### src/rtl/sensor_pkg.sv
// Shared constants and types for the sensor sample path (transmit and receive).
package sensor_pkg;

  localparam int SENSOR_DATA_W     = 16;
  localparam int SENSOR_FIFO_DEPTH = 8;

  // Wide enough for any gap length in 0..15.
  localparam int GAP_CNT_W = 4;

  typedef enum logic [1:0] {
    TX_IDLE,
    TX_SEND,
    TX_GAP
  } tx_state_t;

endpackage : sensor_pkg

### src/rtl/sensor_tx_fifo.sv
// Synchronous first-word-fall-through FIFO: rdata_o always shows the entry at head.
// DEPTH must be a power of two so the pointers wrap by natural overflow.
module sensor_tx_fifo
  import sensor_pkg::*;
#(
  parameter  int DATA_W = SENSOR_DATA_W,
  parameter  int DEPTH  = SENSOR_FIFO_DEPTH,
  localparam int PTR_W  = $clog2(DEPTH),
  localparam int CNT_W  = $clog2(DEPTH) + 1
) (
  input  logic              clk,
  input  logic              rst_n,
  input  logic              push_i,
  input  logic              pop_i,
  input  logic [DATA_W-1:0] wdata_i,
  output logic [DATA_W-1:0] rdata_o,
  output logic [CNT_W-1:0]  count_o
);

  logic [DATA_W-1:0] mem [DEPTH];
  logic [PTR_W-1:0]  head_q, head_d;
  logic [PTR_W-1:0]  tail_q, tail_d;
  logic [CNT_W-1:0]  count_q, count_d;
  logic              push_ok;
  logic              pop_ok;

  // Protect against a caller pushing into a full or popping an empty FIFO.
  assign push_ok = push_i && (count_q != CNT_W'(DEPTH));
  assign pop_ok  = pop_i  && (count_q != '0);

  // Pointer and occupancy next-state; a simultaneous push and pop leaves count alone.
  // NOTE: every signal driven here gets a default first so no latch is inferred.
  always_comb begin
    head_d  = head_q;
    tail_d  = tail_q;
    count_d = count_q;
    if (push_ok) tail_d = tail_q + PTR_W'(1);
    if (pop_ok)  head_d = head_q + PTR_W'(1);
    unique case ({push_ok, pop_ok})
      2'b10:   count_d = count_q + CNT_W'(1);
      2'b01:   count_d = count_q - CNT_W'(1);
      default: count_d = count_q;
    endcase
  end

  // Pointer and count registers.
  // NOTE: sequential state uses non-blocking assignments so every flop samples pre-edge values.
  always_ff @(posedge clk or negedge rst_n) begin
    if (!rst_n) begin
      head_q  <= '0;
      tail_q  <= '0;
      count_q <= '0;
    end else begin
      head_q  <= head_d;
      tail_q  <= tail_d;
      count_q <= count_d;
    end
  end

  // Storage write.
  // NOTE: the array is deliberately not reset; emptied pointers make stale contents unreachable.
  always_ff @(posedge clk) begin
    if (push_ok) mem[tail_q] <= wdata_i;
  end

  assign rdata_o = mem[head_q];
  assign count_o = count_q;

endmodule : sensor_tx_fifo

### src/rtl/sensor_sample_tx.sv
// Buffers front-end samples and replays them as one-cycle strobes spaced GAP+2 cycles apart.
module sensor_sample_tx
  import sensor_pkg::*;
#(
  parameter  int DATA_W = SENSOR_DATA_W,
  parameter  int DEPTH  = SENSOR_FIFO_DEPTH,
  parameter  int GAP    = 2,
  localparam int CNT_W  = $clog2(DEPTH) + 1
) (
  input  logic              clk,
  input  logic              rst_n,
  input  logic [DATA_W-1:0] in_data,
  input  logic              in_valid,
  output logic              in_ready,
  input  logic              enable,
  output logic [DATA_W-1:0] sensor_data,
  output logic              data_valid,
  output logic [CNT_W-1:0]  fifo_count,
  output logic [7:0]        drop_count
);

  tx_state_t             state_q, state_d;
  logic [GAP_CNT_W-1:0]  gap_q, gap_d;
  logic [DATA_W-1:0]     sensor_data_q, sensor_data_d;
  logic                  data_valid_q, data_valid_d;
  logic [7:0]            drop_q;
  logic [DATA_W-1:0]     fifo_rdata;
  logic                  push;
  logic                  pop;

  // Ready comes from the registered count only; a same-cycle pop is not anticipated.
  assign in_ready = (fifo_count < CNT_W'(DEPTH));
  assign push     = in_valid && in_ready;

  sensor_tx_fifo #(
    .DATA_W(DATA_W),
    .DEPTH (DEPTH)
  ) u_fifo (
    .clk    (clk),
    .rst_n  (rst_n),
    .push_i (push),
    .pop_i  (pop),
    .wdata_i(in_data),
    .rdata_o(fifo_rdata),
    .count_o(fifo_count)
  );

  // Transmit sequencing: pop and strobe in IDLE, arm the gap in SEND, count it out in GAP.
  always_comb begin
    state_d       = state_q;
    gap_d         = gap_q;
    sensor_data_d = sensor_data_q;
    data_valid_d  = 1'b0;
    pop           = 1'b0;
    unique case (state_q)
      TX_IDLE: begin
        if (enable && (fifo_count != '0)) begin
          pop           = 1'b1;
          sensor_data_d = fifo_rdata;
          data_valid_d  = 1'b1;
          state_d       = TX_SEND;
        end
      end
      TX_SEND: begin
        gap_d   = GAP_CNT_W'(GAP);
        state_d = (GAP > 0) ? TX_GAP : TX_IDLE;
      end
      TX_GAP: begin
        // enable is ignored so a started gap always runs to completion.
        gap_d = gap_q - GAP_CNT_W'(1);
        if (gap_q <= GAP_CNT_W'(1)) state_d = TX_IDLE;
      end
      default: state_d = TX_IDLE;
    endcase
  end

  // FSM, gap counter and registered output bus.
  always_ff @(posedge clk or negedge rst_n) begin
    if (!rst_n) begin
      state_q       <= TX_IDLE;
      gap_q         <= '0;
      sensor_data_q <= '0;
      data_valid_q  <= 1'b0;
    end else begin
      state_q       <= state_d;
      gap_q         <= gap_d;
      sensor_data_q <= sensor_data_d;
      data_valid_q  <= data_valid_d;
    end
  end

  // Saturating count of beats offered while the FIFO was full.
  always_ff @(posedge clk or negedge rst_n) begin
    if (!rst_n) begin
      drop_q <= '0;
    end else if (in_valid && !in_ready && (drop_q != 8'hFF)) begin
      drop_q <= drop_q + 8'd1;
    end
  end

  assign sensor_data = sensor_data_q;
  assign data_valid  = data_valid_q;
  assign drop_count  = drop_q;

endmodule : sensor_sample_tx

### config.mk
export PLATFORM = ihp-sg13g2
export DESIGN_NAME = sensor_sample_tx
export DESIGN_NICKNAME = d
export VERILOG_FILES = /design/src/rtl/sensor_pkg.sv /design/src/rtl/sensor_tx_fifo.sv /design/src/rtl/sensor_sample_tx.sv
export SDC_FILE = /design/constraint.sdc
export NUM_CORES = 1
export LEC_CHECK = 0
export BUFFER_PORTS_ARGS = -buffer_cell sg13g2_buf_2
export CAP_MARGIN = 40
export CORE_AREA = 22 22 225 228
export DETAILED_ROUTE_END_ITERATION = 16
export DIE_AREA = 0 0 247 250
export PLACE_DENSITY_LB_ADDON = 0.15
export SYNTH_ARGS = -nofsm -noshare
export SYNTH_HDL_FRONTEND = slang
export SYNTH_SLANG_ARGS = --single-unit
### constraint.sdc
create_clock -name clk -period 1.6 [get_ports clk]
set_clock_uncertainty 0.1 [all_clocks]
set_input_delay 0.24 -clock clk [delete_from_list [all_inputs] [get_ports clk]]
set_output_delay 0.24 -clock clk [all_outputs]
set_load 0.01 [all_outputs]
# After elaboration in Yosys (flattened, before gate mapping)
# Memory sizes are Yosys's and may differ from the RTL's. A register that Yosys moved wholly into a read port is not among the register bits.
# Cells that the tools add are included.
[totals]
ram_bits = 128
input_bits = 20
wordCells = 47
reg_bits = 25
n_memories = 1
out_inout_bits = 30
[op_classes]
n_addsub = 6
mux = 9
n_eq_ne = 8
reduce_logical = 14
n_lt_le_gt_ge = 2
[memory_table]
columns = ["memory", "depth", "width", "read_ports", "rd_clocked_by_memory_dff", "wr", "line_no", "text"]
rows = [
  ["u_fifo.mem", 8, 16, 1, 1, 1, "sensor_tx_fifo.sv:20", "logic [DATA_W-1:0] mem [DEPTH];"],
]
[ops]
columns = ["operator", "count"]
rows = [
  ["4-bit one-hot mux with 2 select lines", 2],
  ["8-bit by 1-bit adder with 8-bit output, second input constant", 1],
  ["8-bit inequality test, second input constant", 1],
  ["4-bit by 1-bit subtractor with 4-bit output, second input constant", 2],
  ["3-bit by 1-bit adder with 3-bit output, second input constant", 2],
  ["1-bit logical AND", 6],
  ["2-bit one-hot mux with 3 select lines", 1],
  ["4-bit by 1-bit adder with 4-bit output, second input constant", 1],
  ["2-bit by 1-bit == test with 1-bit output, second input constant", 2],
  ["2-bit == test, second input constant", 2],
  ["4-bit by 1-bit <= comparator with 1-bit output, second input constant", 1],
  ["4-bit less-than comparator, second input constant", 1],
  ["1-bit 2-to-1 mux", 4],
  ["2-bit 2-to-1 mux", 2],
  ["2-bit inequality test, second input constant", 2],
  ["4-bit inequality test, second input constant", 1],
  ["2-bit AND reduction", 2],
  ["2-bit nonzero test", 2],
  ["4-bit nonzero test", 1],
  ["1-bit logical NOT", 2],
  ["2-bit logical NOT", 1],
]

# Logic depth before layout (Yosys ltp)
# Gate-level depths: netlist of the first run.
[logic_depth]
depth_word = 7
ltp_mapped = 7
mapped_depth_nobuf = 5

# Modules after synthesis
# From an unflattened synthesis of the first run, not the netlist that was laid out.
[hier_totals]
hier_cells = 532
hier_area_um2 = 14393.6
[modules_own_cells]
columns = ["mod", "instances", "area_per_inst_um2", "seq_area_each_um2", "cells_per_inst"]
rows = [
  ["sensor_tx_fifo", 1, 11922.4, 6760.5, 424],
  ["sensor_sample_tx", 1, 2471.2, 1518.7, 108],
]

# Worst setup path after synthesis of the first run
# Ideal clock, no wire load.
[synth_path]
path_kind = "register -> register"
start = "register u_fifo.count_q[3], in the netlist u_fifo.count_o[3]"
end = "register drop_q[6], in the netlist drop_count[6]"
t_required_ps = 1378
path_stages_with_launch = 7
arrival_time_ps = 965
period_less_slack_ps = 1187
path_buffers = 2
setup_slack_ps = 413
setup_time_ps = 122
path_cell_list = "dfrbpq_1 buf_16 and3_1 buf_8 nand3_1 nor3_2 mux2_1"
[synth_between]
elab_chain_len = 4
[synth_lines]
columns = ["item", "line_no", "text"]
rows = [
  ["start, declared", "sensor_tx_fifo.sv:23", "logic [CNT_W-1:0] count_q, count_d;"],
  ["start signal, assigned", "sensor_tx_fifo.sv:56", "count_q <= count_d;"],
  ["4-bit less-than comparator", "sensor_sample_tx.sv:32", "assign in_ready = (fifo_count < CNT_W'(DEPTH));"],
  ["1-bit logical NOT", "sensor_sample_tx.sv:96", "end else if (in_valid && !in_ready && (drop_q != 8'hFF)) begin"],
  ["1-bit logical AND (2 in series)", "sensor_sample_tx.sv:96", ""],
  ["end signal, assigned", "sensor_sample_tx.sv:97", "drop_q <= drop_q + 8'd1;"],
  ["end, declared", "sensor_sample_tx.sv:26", "logic [7:0] drop_q;"],
]
# Every way passes these cells.
# A chain may end at the register's enable or synchronous reset.

# Worst setup path in the final report of the first run
[layout_path]
start = "register u_fifo.tail_q[0]"
end = "memory u_fifo.mem[1][13] (netlist bit)"
[layout_lines]
columns = ["item", "line_no", "text"]
rows = [
  ["start, declared", "sensor_tx_fifo.sv:22", "logic [PTR_W-1:0] tail_q, tail_d;"],
  ["start signal, assigned", "sensor_tx_fifo.sv:55", "tail_q <= tail_d;"],
  ["end, declared", "sensor_tx_fifo.sv:20", ""],
]
# No word-level cell before the write port.

==> qor.txt, run 1 <==
Post-synth top flop -> dfrbpq_1
Worst min path class -> input port to flop
Die Y-Extent -> 250 µm
DRC -> 0
Max-fanout violation count -> 1
TAP cells -> 0
Initial DRC Count -> 147
Core Area -> 41350 µm²
Clock Path Buffers -> 3
Clock slew at reported path FFs -> 30 ps
Post-synth top area share -> 0.5822
Hold-fix buffers at CTS -> 4
Die width -> 247 µm
Antenna cells -> 0
Worst IR Drop VDD -> 0.01050 V
Switching Share -> 0.2016
Overflow after GRT -> 0
PwrDens -> 922.9 nW/µm²
Hold Startpoint -> in_data[2]
Comb pwr share -> 0.207
Worst-Skew Late Latency -> 370 ps
Gate count of the mapped netlist -> 557
Main area contributors after synthesis -> dfrbpq_1 58%, mux2_1 17%, mux4_1 8.6%, a21oi_1 1.7%, buf_4 1.6%
RSZ-0062 raised after global routing -> false
DR WL/cell -> 30.45 µm
CTS Buf Count -> 49
Vias in the first global route -> 5216
Synth area leader -> dfrbpq_1
WS Path Type -> flop to flop
Nets@finish -> 814
Root Driver -> buf_8
Top cells by count, synth -> 169 x dfrbpq_1, 131 x mux2_1, 32 x mux4_1, 27 x a21oi_1, 23 x o21ai_1
Via/cell ratio -> 5.770
PostCTS Resize Cnt -> 0
Mapped Avg Cell Area -> 25.53 µm²
Final WL -> 24390 µm
I/O pins -> 50
Worst flop-to-flop path startpoint -> u_fifo.tail_q[0]
CP max FO -> 7
Final slew viol count -> 0
Max-Cap Viols -> 0
Static leakage -> 1632 nW
Post-synthesis sequential area ratio -> 0.5822
Critical Path Start -> u_fifo.tail_q[0]
Cell-internal power -> 12.58 mW
Final core occ -> 0.4131
Synthesized flop and latch total -> 169
Setup violators final -> 0
Slew @ Worst Pin -> 416.0 ps
CTS tree -> done
Most numerous cell in the Yosys netlist -> dfrbpq_1
Sinks on Clock Net -> 169
Area of the die -> 61750 µm²
H-tree Lvls -> 5
Synth Cell Area -> 14220 µm²
Hold_ws -> 30.01 ps
Rows -> 54
Critical Path RT -> 1750 ps
Vias -> 4622
Clock Power Share -> 0.277
Failing checks -> fanout limit
Port buffer count -> 49
Post-CTS Setup Repair Bufs -> 0
Yosys cell types -> 31
Final ANT Viol Nets -> 0
Share of power burned in registers -> 0.516
Period minus WS final -> 1429 ps
Relative slew slack -> 0.8341
Hold depth -> 2
Setup TNS -> 0 ps
Setup crit start kind -> flop
GP Congestion -> 0.5042
Largest net degree at the start of global routing -> 17
Post-DP HPWL -> 17800 µm
Reg2Reg Depth -> 5
Max frequency -> 0.6996 GHz
CP arrival -> 1580 ps
Final Hold Vio Count -> 0
Synth warn -> 1
Area Overhead vs Synth -> 20.12%
Final Cycle Share -> 0.8934
First-pass GRT wire length -> 37840 µm
GRT Total Usage -> 0.05441
Crit. End Element -> flop
Status -> complete, but fails checks
Net switching power -> 3.178 mW
Initial antenna violation count -> 0
Fraction of layout instances using a drive strength above 1 -> 0.1561
Pre-antenna DRT Iters -> 4
Starting Density -> 0.3439
metrics by stage:
step / area, µm² / total power, mW / instances / setup WS, ps
2_1_floorplan: 15140 / 10.59 / 684 / 412.8
3_3_place_gp: 15430 / 11.43 / 737 / 157.2
3_5_place_dp: 15430 / 11.49 / 737 / 157.2
4_1_cts: 17050 / 15.92 / 799 / 128.0
5_1_grt: 17080 / 16.46 / 801 / 30.97
6_report: 17080 / 15.76 / 801 / 170.5
logic make-up after synthesis:
logic type | after synthesis | synth area share
flops | 169 | 0.5822
mux | 163 | 0.2529
simple gates | 92 | 0.05831
buf+inv | 65 | 0.05780
compound gates | 57 | 0.03802
xor+xnor | 10 | 0.01021
other cells | 1 | 0.0005104
layout make-up:
type / instances / area [µm²]
fillers: 2416 / 24270
flip-flops and latches: 169 / 8279
multi-input cells: 322 / 5111
clock buffers: 49 / 1504
repair buffers: 116 / 1163
tie cells: 128 / 929.0
clock inverters: 9 / 48.99
inverters: 8 / 45.36
path summary, 6_finish.rpt:
path / endpoint / slack [ps]
min reg2reg: sensor_data[3] / 180
min: u_fifo.mem[1][2] / 30
max in group asynchronous: sensor_data[11] / 660
min in group asynchronous: drop_count[1] / 360
max: u_fifo.mem[1][13] / 170
max reg2reg: u_fifo.mem[1][13] / 170
critical path: stages (launching register included):
cell      delay (ps)
dfrbpq_1         210
nor2b_2          170
nand2_1          120
nor3_2           320
buf_4            220
mux2_1           160
power by group through the flow:
stage / Sequential (mW) / Clock [mW] / Combinational [mW]
2_1_floorplan: 7.97 / 0 / 2.62
3_3_place_gp: 8.17 / 0 / 3.26
3_5_place_dp: 8.20 / 0 / 3.29
4_1_cts: 8.16 / 4.45 / 3.32
5_1_grt: 8.27 / 4.64 / 3.56
6_report: 8.13 / 4.37 / 3.27
cell usage in the layout (no fill, tap or decap):
master and n:
dlygate4sd3_1 6, o21ai_1 23, nor2b_2 1, xnor2_1 10, inv_2 1, nor3_1 5
nor2b_1 21, nand2b_1 9, nand3_1 10, and3_1 4, mux4_1 32, nand2_1 20
nor2_2 1, a21oi_1 27, inv_1 16, buf_16 16, a21o_1 4, dfrbpq_1 169
a22oi_1 2, nor4_1 2, buf_8 41, tiehi 128, or3_1 1, mux2_1 131
nor3_2 2, buf_4 4, nand4_1 3, and4_1 1, a221oi_1 1, buf_1 39
buf_2 59, nor2_1 12
flip-flops by register name (all words and copies together) (netlist names):
register,count
drop_count,8
sensor_data,16
data_valid,1
u_fifo.head_q,3
gap_q,4
u_fifo.mem,128
u_fifo.count_o,4
u_fifo.tail_q,3
state_q,2
routing by layer:
metal	share of wire	global-route usage	wire, µm
Metal5	0	0	0
Metal4	0.0045	0	110
Metal3	0.48	0.09530	11760
Metal2	0.51	0.1254	12510
Note: power is estimated with default switching activity, not from simulation.
==> run 2, diff against run 1 <==
Settings changed: MAX_ROUTING_LAYER from default to Metal4.
==> run 2 against run 1 <==
Effect of this change: the flow still finishes with violations (fanout limit); sequential share of layout area unchanged; count of clock-buffer cells in the layout did not move; fmax increased by 0.15%; critical endpoint unchanged.
==> qor.txt, run 2 (synthesis results as in run 1) <==
Final ANT Viol Nets -> 0
Die width -> 247 µm
Leading cell type in the layout, fill and taps excluded -> dfrbpq_1
CP max FO -> 7
Area of the die -> 61750 µm²
Status -> complete, but fails checks
Worst min path class -> input port to flop
Vias -> 4633
CTS tree -> done
Post-CTS Setup Repair Bufs -> 0
Most frequent cells in the layout -> 169 x dfrbpq_1, 131 x mux2_1, 128 x tiehi
Final Power -> 15.77 mW
Max frequency -> 0.7006 GHz
WS Path Type -> flop to flop
Relative slew slack -> 0.8508
Setup violators final -> 0
Core Area -> 41350 µm²
Port buffer count -> 49
GRT Total Usage -> 0.07571
Static leakage -> 1632 nW
TAP cells -> 0
Starting Density -> 0.3439
Initial antenna violation count -> 0
Pre-antenna DRT Iters -> 4
DR WL/cell -> 30.46 µm
PostCTS Resize Cnt -> 0
CP arrival -> 1580 ps
Final Hold Vio Count -> 0
Period minus WS final -> 1427 ps
Final WL -> 24400 µm
Final Cycle Share -> 0.8921
Worst-Skew Late Latency -> 380 ps
Max-Cap Viols -> 0
Fraction of layout instances using a drive strength above 1 -> 0.1561
PwrDens -> 923.4 nW/µm²
Hold-fix buffers at CTS -> 4
Vias in the first global route -> 5226
H-tree Lvls -> 5
Post-DP HPWL -> 17800 µm
Via/cell ratio -> 5.784
RSZ-0062 raised after global routing -> false
Overflow after GRT -> 0
Clock Path Buffers -> 3
Antenna cells -> 0
Die Y-Extent -> 250 µm
Failing checks -> fanout limit
Clock slew at reported path FFs -> 30 ps
Top reg by flops -> u_fifo.mem
Critical Path RT -> 1750 ps
First-pass GRT wire length -> 37950 µm
Max-fanout violation count -> 1
Worst IR Drop VDD -> 0.01049 V
Area Overhead vs Synth -> 20.12%
GP Congestion -> 0.6225
I/O pins -> 50
Sinks on Clock Net -> 169
Largest net degree at the start of global routing -> 17
Crit. End Element -> flop
DRC -> 0
CTS Buf Count -> 49
Nets@finish -> 814
Slew @ Worst Pin -> 374.2 ps
Initial DRC Count -> 160
Rows -> 54
Setup TNS -> 0 ps
Root Driver -> buf_8
Max reg flops -> 128
Final slew viol count -> 0
Setup crit start kind -> flop
[run 2: cell counts in the layout (fill, tap and decap cells not counted)]
No cell type changed its count.
[run 2: final cells by class]
class,instances,area (µm²)
tie cells,128,929.0
multi-input cells,322,5111
clock inverters,9,48.99
inverters,8,45.36
fillers,2416,24270
repair buffers,116,1163
flip-flops and latches,169,8279
clock buffers,49,1504
[run 2: metrics by stage]
step / cell area, µm² / worst slack, ps / instances / hold slack [ps] / utilization
after floorplan: 15140 / 412.8 / 684 / 181.4 / -
after global placement: 15430 / 157.2 / 737 / 172.8 / 0.3732
after detailed placement: 15430 / 157.2 / 737 / 176.1 / 0.3732
after CTS: 17050 / 128.0 / 799 / 1.887 / 0.4123
after global routing: 17080 / 33.22 / 801 / 4.921 / 0.4131
final: 17080 / 172.6 / 801 / 27.72 / 0.4131
[run 2: metal layers]
layer	up-vias	wire length, µm	track usage
Metal1	2509	-	-
Metal2	2091	12510	0.1267
Metal3	33	11740	0.09469
Metal4	0	148	0
Metal5	-	0	-
[run 2: power breakdown]
group	internal [mW]	switching [mW]
logic	2.07	1.20
registers	7.54	0.592
clock network	2.98	1.39
total	12.6	3.19
[run 2: worst max-delay path: stages (launching register included)]
cell,delay (ps)
dfrbpq_1,220
nor2b_2,170
nand2_1,120
nor3_2,320
buf_4,220
mux2_1,160
[run 2: path summary, 6_finish.rpt]
path / cells after the start / end / start / slack (ps)
worst max-delay path: 5 / u_fifo.mem[1][13] / u_fifo.tail_q[0] / 170
worst min-delay path: 2 / u_fifo.mem[1][0] / in_data[0] / 30
worst max register to register: 5 / u_fifo.mem[1][13] / u_fifo.tail_q[0] / 170
worst min register to register: 2 / sensor_data[3] / sensor_data[3] / 180
max in group asynchronous: 4 / sensor_data[11] / rst_n / 670
min in group asynchronous: 2 / drop_count[1] / rst_n / 360
==> run 3, diff against run 2 <==
Settings changed: CORE_AREA 22 22 225 228 to 22 22 192 195, DIE_AREA 0 0 247 250 to 0 0 214 217.
==> run 3 against run 2 <==
Effect of this change: the flow still finishes with violations (fanout limit); via count about the same; sequential share of layout area up 0.52 points; worst hold slack worse by 1.2 ps; count of clock-buffer cells in the layout unchanged; flip-flop and latch count unchanged; fmax up 3.8%; utilization up 17 points; clock power down 0.9%; critical endpoint is now u_fifo.mem[6][8]; largest cell class unchanged.
==> qor.txt, run 3 (synthesis results as in run 1) <==
Status -> complete, but fails checks
Failing checks -> fanout limit
RSZ-0062 raised after global routing -> false
Core Area -> 28900 µm²
DRT Metal2 WL -> 11960 µm
Overflow after GRT -> 0
Antenna cells -> 0
Slew @ Worst Pin -> 331.6 ps
Max-fanout violation count -> 1
Setup crit start kind -> flop
Metal3 routed WL -> 10320 µm
Highest routing layer actually used -> Metal4
Largest net degree at the start of global routing -> 17
CP arrival -> 1520 ps
Final slew viol count -> 0
Starting Density -> 0.4920
Area Overhead vs Synth -> 18.85%
Sinks on Clock Net -> 169
Area of the die -> 46440 µm²
Filler Cell Count -> 1436
Final Cycle Share -> 0.8593
Vias -> 4631
Worst-Skew Late Latency -> 370 ps
H-tree Lvls -> 5
DR WL/cell -> 28.53 µm
Relative slew slack -> 0.8678
I/O pins -> 50
Final Hold Vio Count -> 0
Critical Path RT -> 1750 ps
Most frequent cells in the layout -> 169 x dfrbpq_1, 131 x mux2_1, 128 x tiehi
GRT Total Usage -> 0.09239
Nets@finish -> 804
Register area -> 8279 µm²
Reg2Reg Depth -> 4
Post-DP HPWL -> 16640 µm
DRC -> 0
Worst IR Drop VDD -> 0.008391 V
Worst flop-to-flop path startpoint -> u_fifo.count_o[3]
CTS tree -> done
Pre-antenna DRT Iters -> 4
Initial DRC Count -> 201
CTS Buf Count -> 49
Top reg by flops -> u_fifo.mem
Rows -> 45
Routed length on Metal4 -> 288 µm
CP max FO -> 8
Fraction of layout instances using a drive strength above 1 -> 0.1492
TAP cells -> 0
Crit. End Element -> flop
WS Path Type -> flop to flop
Max frequency -> 0.7273 GHz
Final WL -> 22560 µm
Area of the multi-input gates -> 5111 µm²
Setup TNS -> 0 ps
Vias in the first global route -> 5130
Initial antenna violation count -> 0
Die width -> 214 µm
Worst min path class -> input port to flop
Static leakage -> 869.7 nW
Clock Path Buffers -> 3
Die Y-Extent -> 217 µm
Hold_ws -> 26.53 ps
Capturing point of the worst reg2reg path -> u_fifo.mem[6][8]
Post-CTS Setup Repair Bufs -> 0
Clock slew at reported path FFs -> 30 ps
Period minus WS final -> 1375 ps
Reg2reg setup slack -> 230 ps
Critical Path Start -> u_fifo.count_o[3]
Max-Cap Viols -> 0
Worst setup path endpoint -> u_fifo.mem[6][8]
GP Congestion -> 0.5955
Setup violators final -> 0
Port buffer count -> 49
PwrDens -> 922.5 nW/µm²
First-pass GRT wire length -> 35360 µm
Leading cell type in the layout, fill and taps excluded -> dfrbpq_1
Root Driver -> buf_8
Max reg flops -> 128
Via/cell ratio -> 5.855
Final ANT Viol Nets -> 0
[run 3: final cells by class]
class                      instances  area share
clock buffer                      49     0.08901
clock inverter                     9    0.002899
inverter                           8    0.002684
multi-input combinational        322      0.3024
sequential                       169      0.4899
tie                              128     0.05497
timing repair buffer             106     0.05808
[run 3: critical path: stages, from the launching register on]
cell      delay, ps
dfrbpq_1        250
nor2_1          120
nand4_1         330
buf_1           270
mux2_1          180
[run 3: what timing repair did]
item / in CTS / in global routing
endpoints found under the hold margin: 9 / 0
hold buffers: 3 / 0
resized for setup: 0 / 0
[run 3: routing by layer]
| layer | track usage | vias up |
|---|---|---|
| Metal1 | - | 2494 |
| Metal2 | 0.1617 | 2082 |
| Metal3 | 0.1104 | 55 |
| Metal4 | 0.0002834 | 0 |
| Metal5 | - | - |
[run 3: power breakdown]
part	internal, mW	total [mW]	switching [mW]
sequential	7.54	8.16	0.618
combinational	1.96	3.11	1.14
clock	2.98	4.33	1.35
[run 3: stage by stage]
stage                       util  power (mW)  area (µm²)  setup slack [ps]  cells
after CTS                 0.5847       15.71       16900             210.6    791
after floorplan                -       10.59       15140             412.8    684
after global placement    0.5293       11.25       15300             178.8    730
after detailed placement  0.5293       11.35       15300             238.8    730
final                     0.5847       15.59       16900             225.1    791
after global routing      0.5847       16.23       16900             98.27    791
[run 3: worst min-delay path by stage]
stage	endpoint	depth (start not counted)	from
after CTS	u_fifo.mem[1][13]	2	in_data[13]
final	u_fifo.mem[6][10]	2	in_data[10]
after global routing	u_fifo.mem[5][13]	2	in_data[13]
after global placement	sensor_data[7]	2	sensor_data[7]
after detailed placement	sensor_data[15]	2	sensor_data[15]
after floorplan	u_fifo.tail_q[0]	1	u_fifo.tail_q[0]
